File: config.mk
export PLATFORM = ihp-sg13g2
export DESIGN_NAME = mem_arbiter_flat
export DESIGN_NICKNAME = d
export VERILOG_FILES = /design/src/rtl/mem_arbiter_if.sv /design/src/rtl/mem_arbiter.sv /design/src/flat_wrapper.sv
export SDC_FILE = /design/constraint.sdc
export NUM_CORES = 1
export LEC_CHECK = 0
export ABC_AREA = 1
export BUFFER_PORTS_ARGS = -buffer_cell sg13g2_buf_2
export CORE_ASPECT_RATIO = 0.5
export CORE_MARGIN = 30
export CORE_UTILIZATION = 35
export CTS_BUF_LIST = sg13g2_buf_8
export DETAILED_ROUTE_END_ITERATION = 16
export PLACE_DENSITY_LB_ADDON = 0.3
export SYNTH_ARGS = -nofsm -noshare
export SYNTH_HDL_FRONTEND = slang
export SYNTH_SLANG_ARGS = --single-unit
export TNS_END_PERCENT = 10
File: constraint.sdc
create_clock -name clk -period 3.8 [get_ports clk]
set_input_delay 0.38 -clock clk [delete_from_list [all_inputs] [get_ports clk]]
set_output_delay 0.38 -clock clk [all_outputs]
set_load 0.05 [all_outputs]
File: src/rtl/mem_arbiter_if.sv
// Bus bundle for mem_arbiter: CPU port, DMA port and the shared memory side.
// The arbiter uses the slave modport; requesters/memory use master.
interface mem_arbiter_if #(
    parameter int AW = 32,
    parameter int DW = 32
);
    logic          cpu_req;
    logic          cpu_we;
    logic [AW-1:0] cpu_addr;
    logic [DW-1:0] cpu_wdata;
    logic [DW-1:0] cpu_rdata;
    logic          cpu_ready;

    logic          dma_req;
    logic          dma_we;
    logic [AW-1:0] dma_addr;
    logic [DW-1:0] dma_wdata;
    logic [DW-1:0] dma_rdata;
    logic          dma_ready;

    logic [AW-1:0] mem_addr;
    logic          mem_we;
    logic [DW-1:0] mem_wdata;
    logic [DW-1:0] mem_rdata;
    logic          owner;

    modport slave (
        input  cpu_req, cpu_we, cpu_addr, cpu_wdata,
        input  dma_req, dma_we, dma_addr, dma_wdata,
        input  mem_rdata,
        output cpu_rdata, cpu_ready, dma_rdata, dma_ready,
        output mem_addr, mem_we, mem_wdata, owner
    );

    modport master (
        output cpu_req, cpu_we, cpu_addr, cpu_wdata,
        output dma_req, dma_we, dma_addr, dma_wdata,
        output mem_rdata,
        input  cpu_rdata, cpu_ready, dma_rdata, dma_ready,
        input  mem_addr, mem_we, mem_wdata, owner
    );
endinterface

File: src/rtl/mem_arbiter.sv
// Two-port (CPU / DMA) arbiter for the unified core memory: IDLE -> ACCESS -> DONE.
// Define MEM_ARB_ROUND_ROBIN_EN for round-robin ties; otherwise the CPU wins ties.
module mem_arbiter #(
    parameter int AW      = 32,
    parameter int DW      = 32,
    parameter int MEM_LAT = 1
) (
    input  logic          clk,
    input  logic          rst,
    mem_arbiter_if.slave  bus
);
    typedef enum logic [1:0] {IDLE, ACCESS, DONE} state_t;

    localparam logic [3:0] CNT_LAST = 4'(MEM_LAT - 1);

    state_t     state_q;
    logic [3:0] cnt_q;
    logic       we_q;
    logic       gnt_d;
`ifdef MEM_ARB_ROUND_ROBIN_EN
    logic       last_q;
`endif

    // Winner of this IDLE cycle: 0 = CPU, 1 = DMA.
    always_comb begin
        gnt_d = bus.dma_req & ~bus.cpu_req;
`ifdef MEM_ARB_ROUND_ROBIN_EN
        if (bus.cpu_req && bus.dma_req) gnt_d = ~last_q;
`endif
    end

    always_ff @(posedge clk or posedge rst) begin
        if (rst) begin
            state_q       <= IDLE;
            cnt_q         <= '0;
            we_q          <= 1'b0;
            bus.mem_we    <= 1'b0;
            bus.mem_addr  <= {AW{1'b0}};
            bus.mem_wdata <= {DW{1'b0}};
            bus.cpu_ready <= 1'b0;
            bus.dma_ready <= 1'b0;
            bus.cpu_rdata <= {DW{1'b0}};
            bus.dma_rdata <= {DW{1'b0}};
            bus.owner     <= 1'b0;
`ifdef MEM_ARB_ROUND_ROBIN_EN
            last_q        <= 1'b1;
`endif
        end else begin
            bus.cpu_ready <= 1'b0;
            bus.dma_ready <= 1'b0;
            bus.mem_we    <= 1'b0;
            case (state_q)
                IDLE: begin
                    if (bus.cpu_req || bus.dma_req) begin
                        bus.owner     <= gnt_d;
                        we_q          <= gnt_d ? bus.dma_we    : bus.cpu_we;
                        bus.mem_we    <= gnt_d ? bus.dma_we    : bus.cpu_we;
                        bus.mem_addr  <= gnt_d ? bus.dma_addr  : bus.cpu_addr;
                        bus.mem_wdata <= gnt_d ? bus.dma_wdata : bus.cpu_wdata;
                        cnt_q         <= '0;
                        state_q       <= ACCESS;
`ifdef MEM_ARB_ROUND_ROBIN_EN
                        last_q        <= gnt_d;
`endif
                    end
                end
                ACCESS: begin
                    cnt_q <= cnt_q + 4'd1;
                    // Last access cycle: read data is valid now, ready shows in DONE.
                    if (cnt_q == CNT_LAST) begin
                        state_q <= DONE;
                        if (bus.owner) begin
                            bus.dma_ready <= 1'b1;
                            if (!we_q) bus.dma_rdata <= bus.mem_rdata;
                        end else begin
                            bus.cpu_ready <= 1'b1;
                            if (!we_q) bus.cpu_rdata <= bus.mem_rdata;
                        end
                    end
                end
                DONE:    state_q <= IDLE;
                default: state_q <= IDLE;
            endcase
        end
    end
endmodule

File: src/flat_wrapper.sv
// flat-port wrapper written by rule: the top's interface ports become plain ports
module mem_arbiter_flat 
#(
    parameter int AW      = 32,
    parameter int DW      = 32,
    parameter int MEM_LAT = 1
)
  (clk, rst, bus_cpu_req, bus_cpu_we, bus_cpu_addr, bus_cpu_wdata, bus_dma_req, bus_dma_we, bus_dma_addr, bus_dma_wdata, bus_mem_rdata, bus_cpu_rdata, bus_cpu_ready, bus_dma_rdata, bus_dma_ready, bus_mem_addr, bus_mem_we, bus_mem_wdata, bus_owner);
  mem_arbiter_if #(.AW(AW), .DW(DW)) bus_i ();
  input  logic clk;
  input  logic rst;
  input wire logic [$bits(bus_i.cpu_req)-1:0] bus_cpu_req;
  input wire logic [$bits(bus_i.cpu_we)-1:0] bus_cpu_we;
  input wire logic [$bits(bus_i.cpu_addr)-1:0] bus_cpu_addr;
  input wire logic [$bits(bus_i.cpu_wdata)-1:0] bus_cpu_wdata;
  input wire logic [$bits(bus_i.dma_req)-1:0] bus_dma_req;
  input wire logic [$bits(bus_i.dma_we)-1:0] bus_dma_we;
  input wire logic [$bits(bus_i.dma_addr)-1:0] bus_dma_addr;
  input wire logic [$bits(bus_i.dma_wdata)-1:0] bus_dma_wdata;
  input wire logic [$bits(bus_i.mem_rdata)-1:0] bus_mem_rdata;
  output wire logic [$bits(bus_i.cpu_rdata)-1:0] bus_cpu_rdata;
  output wire logic [$bits(bus_i.cpu_ready)-1:0] bus_cpu_ready;
  output wire logic [$bits(bus_i.dma_rdata)-1:0] bus_dma_rdata;
  output wire logic [$bits(bus_i.dma_ready)-1:0] bus_dma_ready;
  output wire logic [$bits(bus_i.mem_addr)-1:0] bus_mem_addr;
  output wire logic [$bits(bus_i.mem_we)-1:0] bus_mem_we;
  output wire logic [$bits(bus_i.mem_wdata)-1:0] bus_mem_wdata;
  output wire logic [$bits(bus_i.owner)-1:0] bus_owner;
  assign bus_i.cpu_req = bus_cpu_req;
  assign bus_i.cpu_we = bus_cpu_we;
  assign bus_i.cpu_addr = bus_cpu_addr;
  assign bus_i.cpu_wdata = bus_cpu_wdata;
  assign bus_i.dma_req = bus_dma_req;
  assign bus_i.dma_we = bus_dma_we;
  assign bus_i.dma_addr = bus_dma_addr;
  assign bus_i.dma_wdata = bus_dma_wdata;
  assign bus_i.mem_rdata = bus_mem_rdata;
  assign bus_cpu_rdata = bus_i.cpu_rdata;
  assign bus_cpu_ready = bus_i.cpu_ready;
  assign bus_dma_rdata = bus_i.dma_rdata;
  assign bus_dma_ready = bus_i.dma_ready;
  assign bus_mem_addr = bus_i.mem_addr;
  assign bus_mem_we = bus_i.mem_we;
  assign bus_mem_wdata = bus_i.mem_wdata;
  assign bus_owner = bus_i.owner;
  mem_arbiter #(.AW(AW), .DW(DW), .MEM_LAT(MEM_LAT)) u_core (.clk(clk), .rst(rst), .bus(bus_i));
endmodule
File: ihp-sg13g2_excerpts/config.mk
# From ihp-sg13g2/config.mk (excerpt)
# The design's config.mk overrides what is set with ?=.
export DONT_USE_CELLS += \
sg13g2_lgcp_1 \
sg13g2_sighold \
sg13g2_slgcp_1 \
sg13g2_dfrbp_2
export CORE_MARGIN ?= 17.5
export PLACE_DENSITY ?= 0.65
export MIN_ROUTING_LAYER    ?= Metal2
export MAX_ROUTING_LAYER    ?= Metal5
File: ihp-sg13g2_excerpts/tech.lef
# From ihp-sg13g2/lef/sg13g2_tech.lef (excerpt)
LAYER Metal2
  TYPE ROUTING ;
  DIRECTION VERTICAL ;
  PITCH 0.48 ;
  WIDTH 0.20 ;
END Metal2
LAYER Metal3
  TYPE ROUTING ;
  DIRECTION HORIZONTAL ;
  PITCH 0.42 ;
  WIDTH 0.20 ;
END Metal3
LAYER Metal4
  TYPE ROUTING ;
  DIRECTION VERTICAL ;
  PITCH 0.48 ;
  WIDTH 0.20 ;
END Metal4
LAYER Metal5
  TYPE ROUTING ;
  DIRECTION HORIZONTAL ;
  PITCH 0.42 ;
  WIDTH 0.20 ;
END Metal5
# From ihp-sg13g2/lef/sg13g2_stdcell.lef (excerpt)
SITE CoreSite
  CLASS CORE ;
  SIZE 0.48 BY 3.78 ;
END CoreSite
File: ihp-sg13g2_excerpts/setRC.tcl
# From ihp-sg13g2/setRC.tcl (excerpt)
# kohm/um and pF/um, for estimates until the routed wires are extracted.
set_layer_rc -layer Metal2 -resistance 2.53519E-03 -capacitance 1.69121E-04
set_layer_rc -layer Metal3 -resistance 1.54329E-03 -capacitance 1.82832E-04
set_layer_rc -layer Metal4 -resistance 6.31424E-04 -capacitance 1.66454E-04
set_layer_rc -layer Metal5 -resistance 6.84051E-04 -capacitance 8.57431E-05
set_wire_rc -signal -resistance 2.07259E-03 -capacitance 1.73072E-04
set_wire_rc -clock -resistance 2.48603E-03 -capacitance 1.44812E-04
File: ihp-sg13g2_excerpts/cells.lib
/* Parts of the Liberty data used for synthesis and timing (excerpt, values as in the source). It
   holds, for a selection of cell families, the type with the most instances after synthesis of the
   first run. It also covers part of the worst setup path after synthesis of the first run. Delay
   tables are given for some arcs of that path, cut to the rows and columns near its slews and
   loads. The other tables are samples, cut to their first index points. Everything else is left
   out. */
/* ihp-sg13g2/lib/sg13g2_stdcell_typ_1p20V_25C.lib */
library (sg13g2_stdcell_typ_1p20V_25C) {
  delay_model : table_lookup;
  capacitive_load_unit (1,pf);
  leakage_power_unit : "1pW";
  time_unit : "1ns";
  voltage_unit : "1V";
  input_threshold_pct_fall : 50;
  input_threshold_pct_rise : 50;
  nom_temperature : 25;
  nom_voltage : 1.2;
  output_threshold_pct_fall : 50;
  output_threshold_pct_rise : 50;
  slew_lower_threshold_pct_fall : 20;
  slew_lower_threshold_pct_rise : 20;
  slew_upper_threshold_pct_fall : 80;
  slew_upper_threshold_pct_rise : 80;
  operating_conditions (sg13g2_stdcell_typ_1p20V_25C) {
    process : 1;
    temperature : 25;
    voltage : 1.2;
  }
  power_lut_template (POWER_7x7ds1) {
    variable_1 : input_transition_time;
    variable_2 : total_output_net_capacitance;
  }
  lu_table_template (TIMING_DELAY_7x7ds1) {
    variable_1 : input_net_transition;
    variable_2 : total_output_net_capacitance;
  }
  power_lut_template (passive_POWER_7x1ds1) {
    variable_1 : input_transition_time;
  }
  cell (sg13g2_buf_1) {
    area : 7.2576;
    pin (X) {
      direction : "output";
      function : "A";
      timing () {
        related_pin : "A";
        timing_sense : positive_unate;
        timing_type : combinational;
        cell_rise (TIMING_DELAY_7x7ds1) {
          index_1 ("0.0186, 0.0966, 0.174");
          index_2 ("0.0234, 0.039");
          values ( \
            "0.115315, 0.158891", \
            "0.149228, 0.192875", \
            "0.170779, 0.214343" \
          );
        }
      }
    }
    pin (A) {
      direction : "input";
      capacitance : 0.00226339;
    }
  }
  cell (sg13g2_buf_2) {
    area : 9.072;
    pin (X) {
      direction : "output";
      function : "A";
      timing () {
        related_pin : "A";
        timing_sense : positive_unate;
        timing_type : combinational;
        cell_rise (TIMING_DELAY_7x7ds1) {
          index_1 ("0.0186, 0.0966, 0.174");
          index_2 ("0.001, 0.0468, 0.078");
          values ( \
            "0.0560683, 0.126202, 0.169967", \
            "0.0935084, 0.164723, 0.20844", \
            "0.117733, 0.190429, 0.234213" \
          );
        }
      }
    }
    pin (A) {
      direction : "input";
      capacitance : 0.00261926;
    }
  }
  cell (sg13g2_dfrbpq_1) {
    area : 48.9888;
    cell_leakage_power : 510.516;
    pin (Q) {
      direction : "output";
      function : "IQ";
    }
    pin (CLK) {
      direction : "input";
      capacitance : 0.00276968;
      internal_power () {
        rise_power (passive_POWER_7x1ds1) {
          index_1 ("0.0186, 0.0966");
          values ( \
            "0.0110468, 0.0106605" \
          );
        }
      }
    }
    pin (D) {
      direction : "input";
      capacitance : 0.00141962;
    }
    pin (RESET_B) {
      direction : "input";
      capacitance : 0.00508666;
    }
    ff (IQ,IQN) {
      clear : "RESET_B'";
      clocked_on : "CLK";
      next_state : "D";
    }
  }
  cell (sg13g2_nand2_1) {
    area : 7.2576;
    cell_leakage_power : 81.2456;
    pin (Y) {
      direction : "output";
      function : "!(A*B)";
      internal_power () {
        related_pin : "B";
        rise_power (POWER_7x7ds1) {
          index_1 ("0.0186, 0.0966");
          index_2 ("0.001, 0.0234");
          values ( \
            "0.00191815, 0.00206323", \
            "0.00176814, 0.00192937" \
          );
        }
      }
    }
    pin (A) {
      direction : "input";
      capacitance : 0.00288593;
    }
    pin (B) {
      direction : "input";
      capacitance : 0.00297812;
    }
  }
  cell (sg13g2_nor2b_1) {
    area : 9.072;
    pin (Y) {
      direction : "output";
      function : "!(A+!B_N)";
      timing () {
        related_pin : "B_N";
        timing_sense : positive_unate;
        timing_type : combinational;
        cell_rise (TIMING_DELAY_7x7ds1) {
          index_1 ("0.0186, 0.0966");
          index_2 ("0.001, 0.0234");
          values ( \
            "0.0718906, 0.203199", \
            "0.105429, 0.236985" \
          );
        }
      }
    }
    pin (A) {
      direction : "input";
      capacitance : 0.00292348;
    }
    pin (B_N) {
      direction : "input";
      capacitance : 0.00226593;
    }
  }
  cell (sg13g2_o21ai_1) {
    area : 9.072;
    cell_leakage_power : 126.64;
    pin (Y) {
      direction : "output";
      function : "!((A1+A2)*B1)";
      timing () {
        related_pin : "A2";
        timing_sense : negative_unate;
        timing_type : combinational;
        cell_rise (TIMING_DELAY_7x7ds1) {
          index_1 ("0.0186, 0.0966");
          index_2 ("0.001, 0.0234");
          values ( \
            "0.0584838, 0.216364", \
            "0.0878974, 0.251992" \
          );
        }
        cell_fall (TIMING_DELAY_7x7ds1) {
          index_1 ("0.0966, 0.174");
          index_2 ("0.001, 0.0234, 0.039");
          values ( \
            "0.0625656, 0.168741, 0.233757", \
            "0.0752713, 0.197652, 0.26575" \
          );
        }
      }
    }
    pin (A1) {
      direction : "input";
      capacitance : 0.00337155;
    }
    pin (A2) {
      direction : "input";
      capacitance : 0.0033406;
    }
    pin (B1) {
      direction : "input";
      capacitance : 0.00320963;
    }
  }
}
# Use of the excerpt's cells after synthesis of the first run
# cell n area_um2
set synth_cell_usage {}
lappend synth_cell_usage {nand2_1 198 1437.0}
lappend synth_cell_usage {dfrbpq_1 139 6809.4}
lappend synth_cell_usage {o21ai_1 133 1206.6}
lappend synth_cell_usage {buf_1 19 137.9}
lappend synth_cell_usage {buf_2 18 163.3}
lappend synth_cell_usage {nor2b_1 1 9.1}
lappend synth_cell_usage {{other types (14)} 174 1585.8}
lappend synth_cell_usage {{all cells} 682 11349.1}

# Cell delays on the worst setup path before layout of the first run
# OpenSTA, ideal clock, no wires.
dict set report synth_launch {
  path_kind {input to register}
  port_arrival_ns 0.3800
}
# cell arc edge_in_out in_slew_ns load_cap_pF arc_delay_ns out_arrival_ns
set synth_arcs {}
lappend synth_arcs {nor2b_1 {B_N -> Y} {rise -> rise} 0.0000 0.0027 0.0736 0.4536}
lappend synth_arcs {buf_2 {A -> X} {rise -> rise} 0.0411 0.0079 0.0774 0.5311}
lappend synth_arcs {buf_2 {A -> X} {rise -> rise} 0.0292 0.0306 0.1066 0.6376}
lappend synth_arcs {buf_1 {A -> X} {rise -> rise} 0.0727 0.0348 0.1708 0.8085}
lappend synth_arcs {o21ai_1 {A2 -> Y} {rise -> fall} 0.1500 0.0032 0.0826 0.8911}
lappend synth_arcs {o21ai_1 {A2 -> Y} {fall -> rise} 0.0458 0.0014 0.0717 0.9628}
dict set report synth_capture {
  arrival_ns 0.9628
  required_time_ns 3.6728
  path_slack_ns 2.7101
}

==> metrics, run 1 <==
post-synthesis cell count 682; # port buffers 297; post-synth top area share approximately 60%; drt drc 0; Layout area overhead 35.22%; CP most frequent cell buf_1; P_leak 1118 nW; WP buf/inv 6; WS Path Type primary input to register; Register Area 6809 um^2; Int Power 4.634 mW; worst-path cell chain buf_2 > nor2b_1 > buf_1 > buf_1 > buf_1 > buf_1 > buf_1 > o21ai_1 > o21ai_1; sw power 2.691 mW; max_cap viols 0; setup TNS 0 ns; Final Max Slew Viols 0; drt total wl roughly 34000 um; Root Buffer buf_8; n_taps 0; initial core utilization 35.76%; Yosys Warn Count 1; final setup vio count 0; leading cell types by count after synthesis nand2_1, dfrbpq_1, o21ai_1; worst-margin pin slew ~0.32 ns; maximum vdd drop 7.479 mV; die width 314.7 um; first-pass GRT wire length around 49000 um; clock share of power around 20%; Syn Nets 848; Seq cells post-synth ~140; worst-skew pair later-pin latency 0.30 ns; fillcell total 1916; initial antenna violation count 0; clock-pin slew on the worst setup and hold paths 0.03 ns; Setup Skew 0.008121 ns; WP data required 3.96 ns; Longest Clk Path Bufs 3; pwr dens 477.4 nW/um^2; post-synthesis cell type count 20; worst slack at placement roughly 1.8 ns; CTS tree done; Sw Ratio 36.73%; Layout Cells excl Fill 1077; Rel. slew slack 87.22%; num rows 33; largest net degree at the start of global routing 17; syn_area_per_cell ~17 um^2; RSZ-0062 raised after global routing no; antenna viol nets, final 0; final hold violations 0; count leader, synth nand2_1; post-layout min period 1.743 ns; Seq/Total Area, Yosys 60.00%; fmax roughly 0.57 GHz; CP peak stage delay 0.29 ns; H-Tree Depth 5; via count 6031; gr usage total 7.287%; IO Pins 298; outcome finished, violations left; area leader, netlist dfrbpq_1; share of cells above drive strength 1 approximately a third; Nets between 1k and 1.5k; max-fanout violation count 1; DRT Pass-1 Iters 4; First DRT Iteration DRCs around 350; top cells by area, synth dfrbpq_1, nand2_1, o21ai_1; die area 58950 um^2; total gr overflow 0; Hold/Removal Path Class primary input to register; area occupied by multi-input gates 3914 um^2; height of the die 187.3 um; sequential share of power 43.7%; Combinational Power Share 36.7%; critical path arrival ~1.9 ns; Inst Count DP 1017; CP Max Fanout 8; CP endpoint kind register; diodes inserted 0; core area 31730 um^2; post-DP HPWL 28190 um; CP max stage cell nor2b_1; GPL Wtd Cong ~0.53; hold_buf cts 0; top_reg_cell synth dfrbpq_1; Post-CTS Resized 0; DR vias/cell 5.600; post-CTS setup buffer count 0; PnR worst setup slack between 2 and 2.5 ns; Num CTS Buffers 49; Post-Syn Area about 11000 um^2; Wirelength per Cell 31.55 um; CP delay by family, top buffers and inverters; period utilization 45.88%; clock sinks 139; number of global-route vias before repair 6208; failing checks max-fanout violations; Startpoint Class primary input
[cell families after synthesis]
| family | count (synthesis) | share of synthesized area, % |
|---|---|---|
| DFF | 139 | 60.00 |
| and+or+nand+nor | 346 | 23.55 |
| AOI/OAI and AO/OA | 136 | 10.94 |
| buffers and inverters | 61 | 5.516 |
[state kept, by name, summed over array words and instances, names as in the netlist, 2 cells and up]
signal and cells:
u_core.bus.mem_wdata 32, u_core.bus.mem_addr 32, u_core.bus.cpu_rdata 32, u_core.state_q 2, u_core.cnt_q 4, u_core.bus.dma_rdata 32
[through the flow]
| step | instance area [um^2] | util (%) | hold WS [ns] | total power [mW] |
|---|---|---|---|---|
| after floorplan | 11350 | - | 0.2679 | 5.041 |
| after global placement | 14130 | 44.53 | 0.2732 | 5.904 |
| after detailed placement | 14130 | 44.53 | 0.2772 | 5.937 |
| after CTS | 15350 | 48.36 | 0.2548 | 7.391 |
| after global routing | 15350 | 48.36 | 0.2433 | 7.664 |
| final | 15350 | 48.36 | 0.2660 | 7.326 |
[layer usage]
metal   track usage, %  wire length (um)  up-vias
Metal1               -                 -     3130
Metal2           22.03             22140     2801
Metal3           8.371             10870      100
Metal5               0                 0        -
Metal4          0.1352               967        0
[worst reg2reg max path: cells and delay by family (launching register included)]
family / cells / stage delay [ns]
buffers and inverters: 6 / 0.99
AOI/OAI and AO/OA: 2 / 0.19
DFF: 1 / 0.18
and+or+nand+nor: 2 / 0.16
[layout by cell type (no fill, tap or decap)]
master / instances
buf_2: 297
nand2_1: 198
dfrbpq_1: 139
o21ai_1: 133
buf_1: 89
nor2_1: 71
nand3_1: 68
buf_8: 49
inv_1: 18
nor2_2: 3
inv_4: 2
nor3_2: 2
a21o_1: 2
nand2_2: 1
a21oi_1: 1
nor3_1: 1
nor2b_1: 1
inv_2: 1
nand2b_1: 1
[cell type report]
class                      instances  area share, %
timing repair buffer             386          21.77
sequential                       139          44.37
inverter                          10         0.4375
multi-input combinational        482          25.50
clock inverter                    11         0.3902
clock buffer                      49          7.531
[power groups by stage]
stage	Sequential, mW	Clock, mW	Combinational, mW
after floorplan	4.30	0	0.745
after global placement	3.21	0	2.70
after detailed placement	3.22	0	2.72
after CTS	3.21	1.46	2.73
after global routing	3.25	1.53	2.88
final	3.20	1.44	2.69
[worst paths after layout]
check,cells past startpoint,to,slack [ns],startpoint
max,9,u_core.bus.mem_addr[5]$_DFFE_PP0P_,2.06,bus_dma_req
min,3,u_core.bus.cpu_rdata[4]$_DFFE_PP0P_,0.27,bus_mem_rdata[4]
max reg2reg,10,u_core.bus.mem_addr[16]$_DFFE_PP0P_,2.17,u_core.state_q[1]$_DFFE_PP0P_
min reg2reg,2,u_core.bus.dma_rdata[2]$_DFFE_PP0P_,0.28,u_core.bus.dma_rdata[2]$_DFFE_PP0P_
max in group asynchronous,6,u_core.bus.mem_addr[16]$_DFFE_PP0P_,2.34,rst
min in group asynchronous,2,u_core.bus.mem_wdata[22]$_DFFE_PP0P_,0.40,rst
No activity file was read; power rests on OpenSTA's default activity.
==> run 2, diff against run 1 <==
==> constraint.sdc (replaced) <==
create_clock -name clk -period 1.55 [get_ports clk]
set_input_delay 0.155 -clock clk [delete_from_list [all_inputs] [get_ports clk]]
set_output_delay 0.155 -clock clk [all_outputs]
set_load 0.05 [all_outputs]
==> run 2 against run 1 <==
The flow still finishes with violations (max-fanout violations). Sequential share of layout area down 0.49 points. Routed wire length up 1.0%. Cell count up 1.5%. Setup slack worse by 1.8 ns. Core utilization up 0.54 points. Clock skew down 0.0017 ns. Highest routed layer unchanged.
==> metrics, run 2 (synthesis results as in run 1) <==
Longest Clk Path Bufs 3 (unchanged); sequential share of power 43.5% (-0.2 points); WS Path Type register to register; CP Max Fanout 8 (unchanged); antenna viol nets, final 0 (unchanged); Layout area overhead 36.72%; height of the die 187.3 um (unchanged); WP data required 1.71 ns (-2.25 ns); Layout Cells excl Fill 1093 (+1.5%); worst-margin pin slew 0.3419 ns (+0.02133 ns); IO Pins 298 (unchanged); outcome finished, violations left; period utilization 81.49%; CTS tree done; gr usage total 7.407% (+0.12 points); total gr overflow 0 (unchanged); max_cap viols 0 (unchanged); Int Power 11.40 mW (+150%); clock-pin slew on the worst setup and hold paths 0.03 ns (about the same); post-DP HPWL 28390 um (+0.68%); drt drc 0 (unchanged); max-fanout violation count 1 (unchanged); number of global-route vias before repair 6237 (+0.47%); final setup vio count 0 (unchanged); n_taps 0 (unchanged); Hold/Removal Path Class primary input to register; clock share of power 19.6% (about the same); worst-skew pair later-pin latency 0.30 ns (about the same); fmax 0.7917 GHz; Critical Path Start u_core.state_q[1]$_DFFE_PP0P_; Post-CTS Resized 0 (unchanged); R2R setup slack 0.29 ns (-1.88 ns); drt total wl 34330 um (+1.0%); fillcell total 1919 (+0.16%); post-CTS setup buffer count 0 (unchanged); diodes inserted 0 (unchanged); Rel. slew slack 86.37% (-0.85 points); GPL Wtd Cong 0.5442 (+2.7%); FF-to-FF Start u_core.state_q[1]$_DFFE_PP0P_; Hold EP u_core.bus.dma_rdata[11]$_DFFE_PP0P_; final hold violations 0 (unchanged); Final Max Slew Viols 0 (unchanged); hold_buf cts 0 (unchanged); share of cells above drive strength 1 33.94% (+0.98 points); most frequent cells in the layout buf_2, nand2_1, dfrbpq_1; pwr dens 1161 nW/um^2 (+140%); # port buffers 297 (unchanged); Root Buffer buf_8; maximum vdd drop 25.91 mV (+250%); largest net degree at the start of global routing 17 (unchanged); r2r endpoint u_core.bus.mem_addr[3]$_DFFE_PP0P_; initial core utilization 35.76% (unchanged); DR vias/cell 5.600 (about the same); First DRT Iteration DRCs 236 (-33%); first-pass GRT wire length 49140 um (+1.1%); initial antenna violation count 0 (unchanged); min-delay src bus_mem_rdata[11]; clock sinks 139 (unchanged); critical path arrival 1.42 ns (-0.48 ns); RSZ-0062 raised after global routing no; H-Tree Depth 5 (unchanged); commonest non-fill, non-tap cell in the layout buf_2; via count 6121 (+1.5%); Startpoint Class register; Combinational Power Share 36.9% (+0.2 points); Setup Skew 0.006435 ns (-0.001686 ns); Hold Path Stages 3 (unchanged); num rows 33 (unchanged); CP endpoint kind register; reg2reg path depth 8 (-2); DRT Pass-1 Iters 4 (unchanged); Nets 1250 (+1.3%); core area 31730 um^2 (unchanged); setup TNS 0 ns (unchanged); P_leak 1105 nW (-1.2%); die area 58950 um^2 (unchanged); Wirelength per Cell 31.41 um (-0.45%); failing checks max-fanout violations; Num CTS Buffers 49 (unchanged); Sw Ratio 36.71% (about the same); Inst Count DP 1033 (+1.6%); post-layout min period about 1.3 ns; die width 314.7 um (unchanged); sw power 6.614 mW (+150%)
==> run 2: power groups by stage <==
stage / clock network (mW) / logic, mW / registers (mW)
global placement: 0 / 6.68 / 7.86
CTS: 3.59 / 6.73 / 7.86
finish: 3.53 / 6.65 / 7.84
floorplan: 0 / 1.83 / 10.5
global route: 3.77 / 7.13 / 7.98
detailed placement: 0 / 6.73 / 7.89
==> run 2: through the flow <==
stage | total power [mW] | hold slack [ns] | setup slack, ns | cell area, um^2 | util, %
finish | 18.02 | 0.03372 | 0.2869 | 15520 | 48.90
global route | 18.88 | 0.01726 | 0.1378 | 15520 | 48.90
CTS | 18.19 | 0.02232 | 0.2729 | 15520 | 48.90
detailed placement | 14.61 | 0.2778 | 0.2634 | 14300 | 45.07
global placement | 14.54 | 0.2743 | 0.3346 | 14300 | 45.07
floorplan | 12.32 | 0.2616 | 0.5028 | 11350 | -
==> run 2: worst max path at each step <==
stage	to	slack [ns]
finish	u_core.bus.mem_addr[3]$_DFFE_PP0P_	0.29
global route	u_core.bus.mem_addr[2]$_DFFE_PP0P_	0.14
CTS	u_core.bus.mem_addr[3]$_DFFE_PP0P_	0.27
detailed placement	u_core.bus.mem_addr[22]$_DFFE_PP0P_	0.26
global placement	u_core.bus.mem_wdata[28]$_DFFE_PP0P_	0.33
floorplan	u_core.bus.dma_rdata[10]$_DFFE_PP0P_	0.50
==> run 2: area by class of cell <==
type,count,area [um^2],area share [%]
sequential,139,6809,43.88
multi-input combinational,482,3914,25.22
timing repair buffer,402,3505,22.59
clock buffer,49,1156,7.449
inverter,10,72.58,0.4677
clock inverter,11,59.88,0.3859
==> run 2: layer usage <==
metal	share of wire [%]	GRT usage [%]	wire length [um]
Metal5	0	0	0
Metal4	1.9	0	641
Metal3	33	8.951	11260
Metal2	65	21.98	22430
==> run 2: critical path, stage by stage, from the launching register on <==
cell and delay (ns):
dfrbpq_1 0.19, inv_1 0.05, nand2_1 0.06, nor2_1 0.17, buf_2 0.18, buf_1 0.12
buf_1 0.18, o21ai_1 0.08, o21ai_1 0.10
==> run 3, diff against run 2 <==
==> constraint.sdc (replaced) <==
create_clock -name clk -period 1.1 [get_ports clk]
set_input_delay 0.11 -clock clk [delete_from_list [all_inputs] [get_ports clk]]
set_output_delay 0.11 -clock clk [all_outputs]
set_load 0.05 [all_outputs]
==> run 3 against run 2 <==
The run still ends with max-fanout violations unresolved. Via count grew 3.7%. Maximum frequency grew 21%. Count of clock-buffer cells in the layout is the same. Hold slack lost 0.022 ns. Clock power grew 41%. First-iteration DRC count grew 40%. Setup slack lost 0.23 ns. Largest power group unchanged. Critical path depth is the same. Total power grew 43%. Clock skew grew 0.0011 ns. Critical path type unchanged. Cell area grew 5.4%.
==> metrics, run 3 (synthesis results as in run 1) <==
fillcell total 1838 (-4.2%); via count 6346 (+3.7%); WP buf/inv 2 (-2); DRT Pass-1 Iters 4 (unchanged); IO Pins 298 (unchanged); Root Buffer buf_8; Setup Skew 0.007564 ns (+0.001128 ns); failing checks max-fanout violations; max_cap viols 0 (unchanged); clock-pin slew on the worst setup and hold paths 0.03 ns (about the same); Hold/Removal Path Class primary input to register; max-fanout violation count 1 (unchanged); CP max stage cell dfrbpq_1; Metal2 Wirelength 22510 um (+0.34%); Final Power 25.85 mW (+43%); R2R setup slack 0.06 ns (-0.23 ns); First DRT Iteration DRCs 331 (+40%); height of the die 187.3 um (unchanged); n_taps 0 (unchanged); gr usage total 7.538% (+0.13 points); final setup vio count 0 (unchanged); core area 31730 um^2 (unchanged); # port buffers 297 (unchanged); setup TNS 0 ns (unchanged); Startpoint Class register; CP delay by family, top simple AND/OR/NAND/NOR gates; Area after DPL 14570 um^2 (+1.9%); worst-skew pair later-pin latency 0.30 ns (about the same); Layout area overhead 44.11%; cell area after layout 16360 um^2 (+5.4%); period utilization 94.55% (+13 points); Wirelength per Cell 30.95 um (-1.4%); share of cells above drive strength 1 36.50% (+2.6 points); Hold Path Stages 3 (unchanged); Nets 1294 (+3.5%); first-pass GRT wire length 50240 um (+2.2%); largest net degree at the start of global routing 17 (unchanged); most frequent cells in the layout buf_2, nand2_1, dfrbpq_1; drt total wl 35190 um (+2.5%); WP data required 1.27 ns (-0.44 ns); CTS tree done; initial antenna violation count 0 (unchanged); final hold violations 0 (unchanged); die width 314.7 um (unchanged); fmax 0.9614 GHz (+21%); maximum vdd drop 15.52 mV (-40%); diodes inserted 0 (unchanged); Hold EP u_core.bus.cpu_rdata[22]$_DFFE_PP0P_; GPL Wtd Cong 0.5388 (-0.99%); reg2reg path depth 8 (unchanged); CP peak stage delay 0.19 ns (about the same); post-DP HPWL 28690 um (+1.1%); DR vias/cell 5.581 (-0.34%); Final Max Slew Viols 0 (unchanged); die area 58950 um^2 (unchanged); number of global-route vias before repair 6384 (+2.4%); total gr overflow 0 (unchanged); FF-to-FF Start u_core.cnt_q[1]$_DFFE_PP0P_; drt drc 0 (unchanged); antenna viol nets, final 0 (unchanged); outcome finished, violations left; Num CTS Buffers 49 (unchanged); initial core utilization 35.76% (unchanged); DR WL Metal3 11320 um (+0.59%); P_leak 1077 nW (-2.6%); Layout Cells excl Fill 1137 (+4.0%); Inst Count DP 1041 (+0.77%); WS Path Type register to register; Metal4 Routed Length 1364 um (+110%); Longest Clk Path Bufs 3 (unchanged); CP Max Fanout 8 (unchanged); num rows 33 (unchanged); min-delay src bus_mem_rdata[22]; worst-margin pin slew 0.2483 ns (-0.09355 ns); Rel. slew slack 90.10% (+3.7 points); r2r endpoint u_core.bus.dma_rdata[18]$_DFFE_PP0P_; post-layout min period 1.040 ns (-0.2230 ns); pwr dens 1581 nW/um^2 (+36%); clock sinks 139 (unchanged); critical path arrival 1.21 ns (-0.21 ns); worst-path cell chain nor2_2 > nand2_2 > nor2_2 > nand3_1 > buf_4 > buf_1 > nand2_1 > nand2_1; commonest non-fill, non-tap cell in the layout buf_2; CP endpoint kind register; H-Tree Depth 5 (unchanged)
==> run 3: final cells by class <==
type | instances | area [um^2] | area share, %
clock buffer | 49 | 1156 | 7.067
sequential | 139 | 6811 | 41.65
timing repair buffer | 446 | 4331 | 26.48
clock inverter | 11 | 59.88 | 0.3661
inverter | 10 | 72.58 | 0.4438
multi-input combinational | 482 | 3925 | 24.00
==> run 3: worst register-to-register path: cells and delay by family, from the launching register on <==
kind | cells | stage delay (ns)
buf+inv | 2 | 0.25
flops | 1 | 0.19
simple gates | 6 | 0.48
==> run 3: where the power goes <==
group          internal [mW]  switching [mW]
clock network           3.28            1.70
logic                   2.87            6.94
registers               10.3           0.790
total                   16.4            9.42
==> run 3: worst max-delay path by stage <==
stage | end | cells past startpoint | slack, ns | startpoint
finish | u_core.bus.dma_rdata[18]$_DFFE_PP0P_ | 8 | 0.06 | u_core.cnt_q[1]$_DFFE_PP0P_
global route | u_core.bus.cpu_rdata[29]$_DFFE_PP0P_ | 8 | -0.01 | u_core.cnt_q[1]$_DFFE_PP0P_
CTS | u_core.bus.mem_wdata[2]$_DFFE_PP0P_ | 7 | 0.02 | u_core.state_q[1]$_DFFE_PP0P_
detailed placement | u_core.bus.mem_wdata[2]$_DFFE_PP0P_ | 7 | 0.02 | u_core.state_q[1]$_DFFE_PP0P_
global placement | u_core.bus.cpu_rdata[20]$_DFFE_PP0P_ | 8 | 0.06 | u_core.cnt_q[2]$_DFFE_PP0P_
floorplan | u_core.bus.dma_rdata[10]$_DFFE_PP0P_ | 5 | 0.05 | u_core.bus.owner$_DFFE_PP0P_
==> run 3: metal layers <==
layer   vias to the layer above  track usage (%)  part of all wire, %
Metal1                     3247                -                    -
Metal2                     2943            22.38                   64
Metal3                      156            8.854                   32
Metal4                        0           0.2989                  3.9
Metal5                        -                0                    0
==> run 3: per-stage QoR <==
| stage | hold WS [ns] | setup WS [ns] | utilization, % |
|---|---|---|---|
| after CTS | 0.001074 | 0.01728 | 51.33 |
| after global routing | 0.004000 | -0.01126 | 51.54 |
| after global placement | 0.2741 | 0.06025 | 45.91 |
| final | 0.01146 | 0.05990 | 51.54 |
| after floorplan | 0.2166 | 0.05277 | - |
| after detailed placement | 0.2770 | 0.02116 | 45.91 |
==> run 3: what timing repair did <==
action / in CTS / in global routing
hold buffers: 31 / 0
resized for setup: 0 / 9
endpoints found under the setup margin: 0 / 62
hold endpoints to repair: 52 / 0
setup buffers: 0 / 5
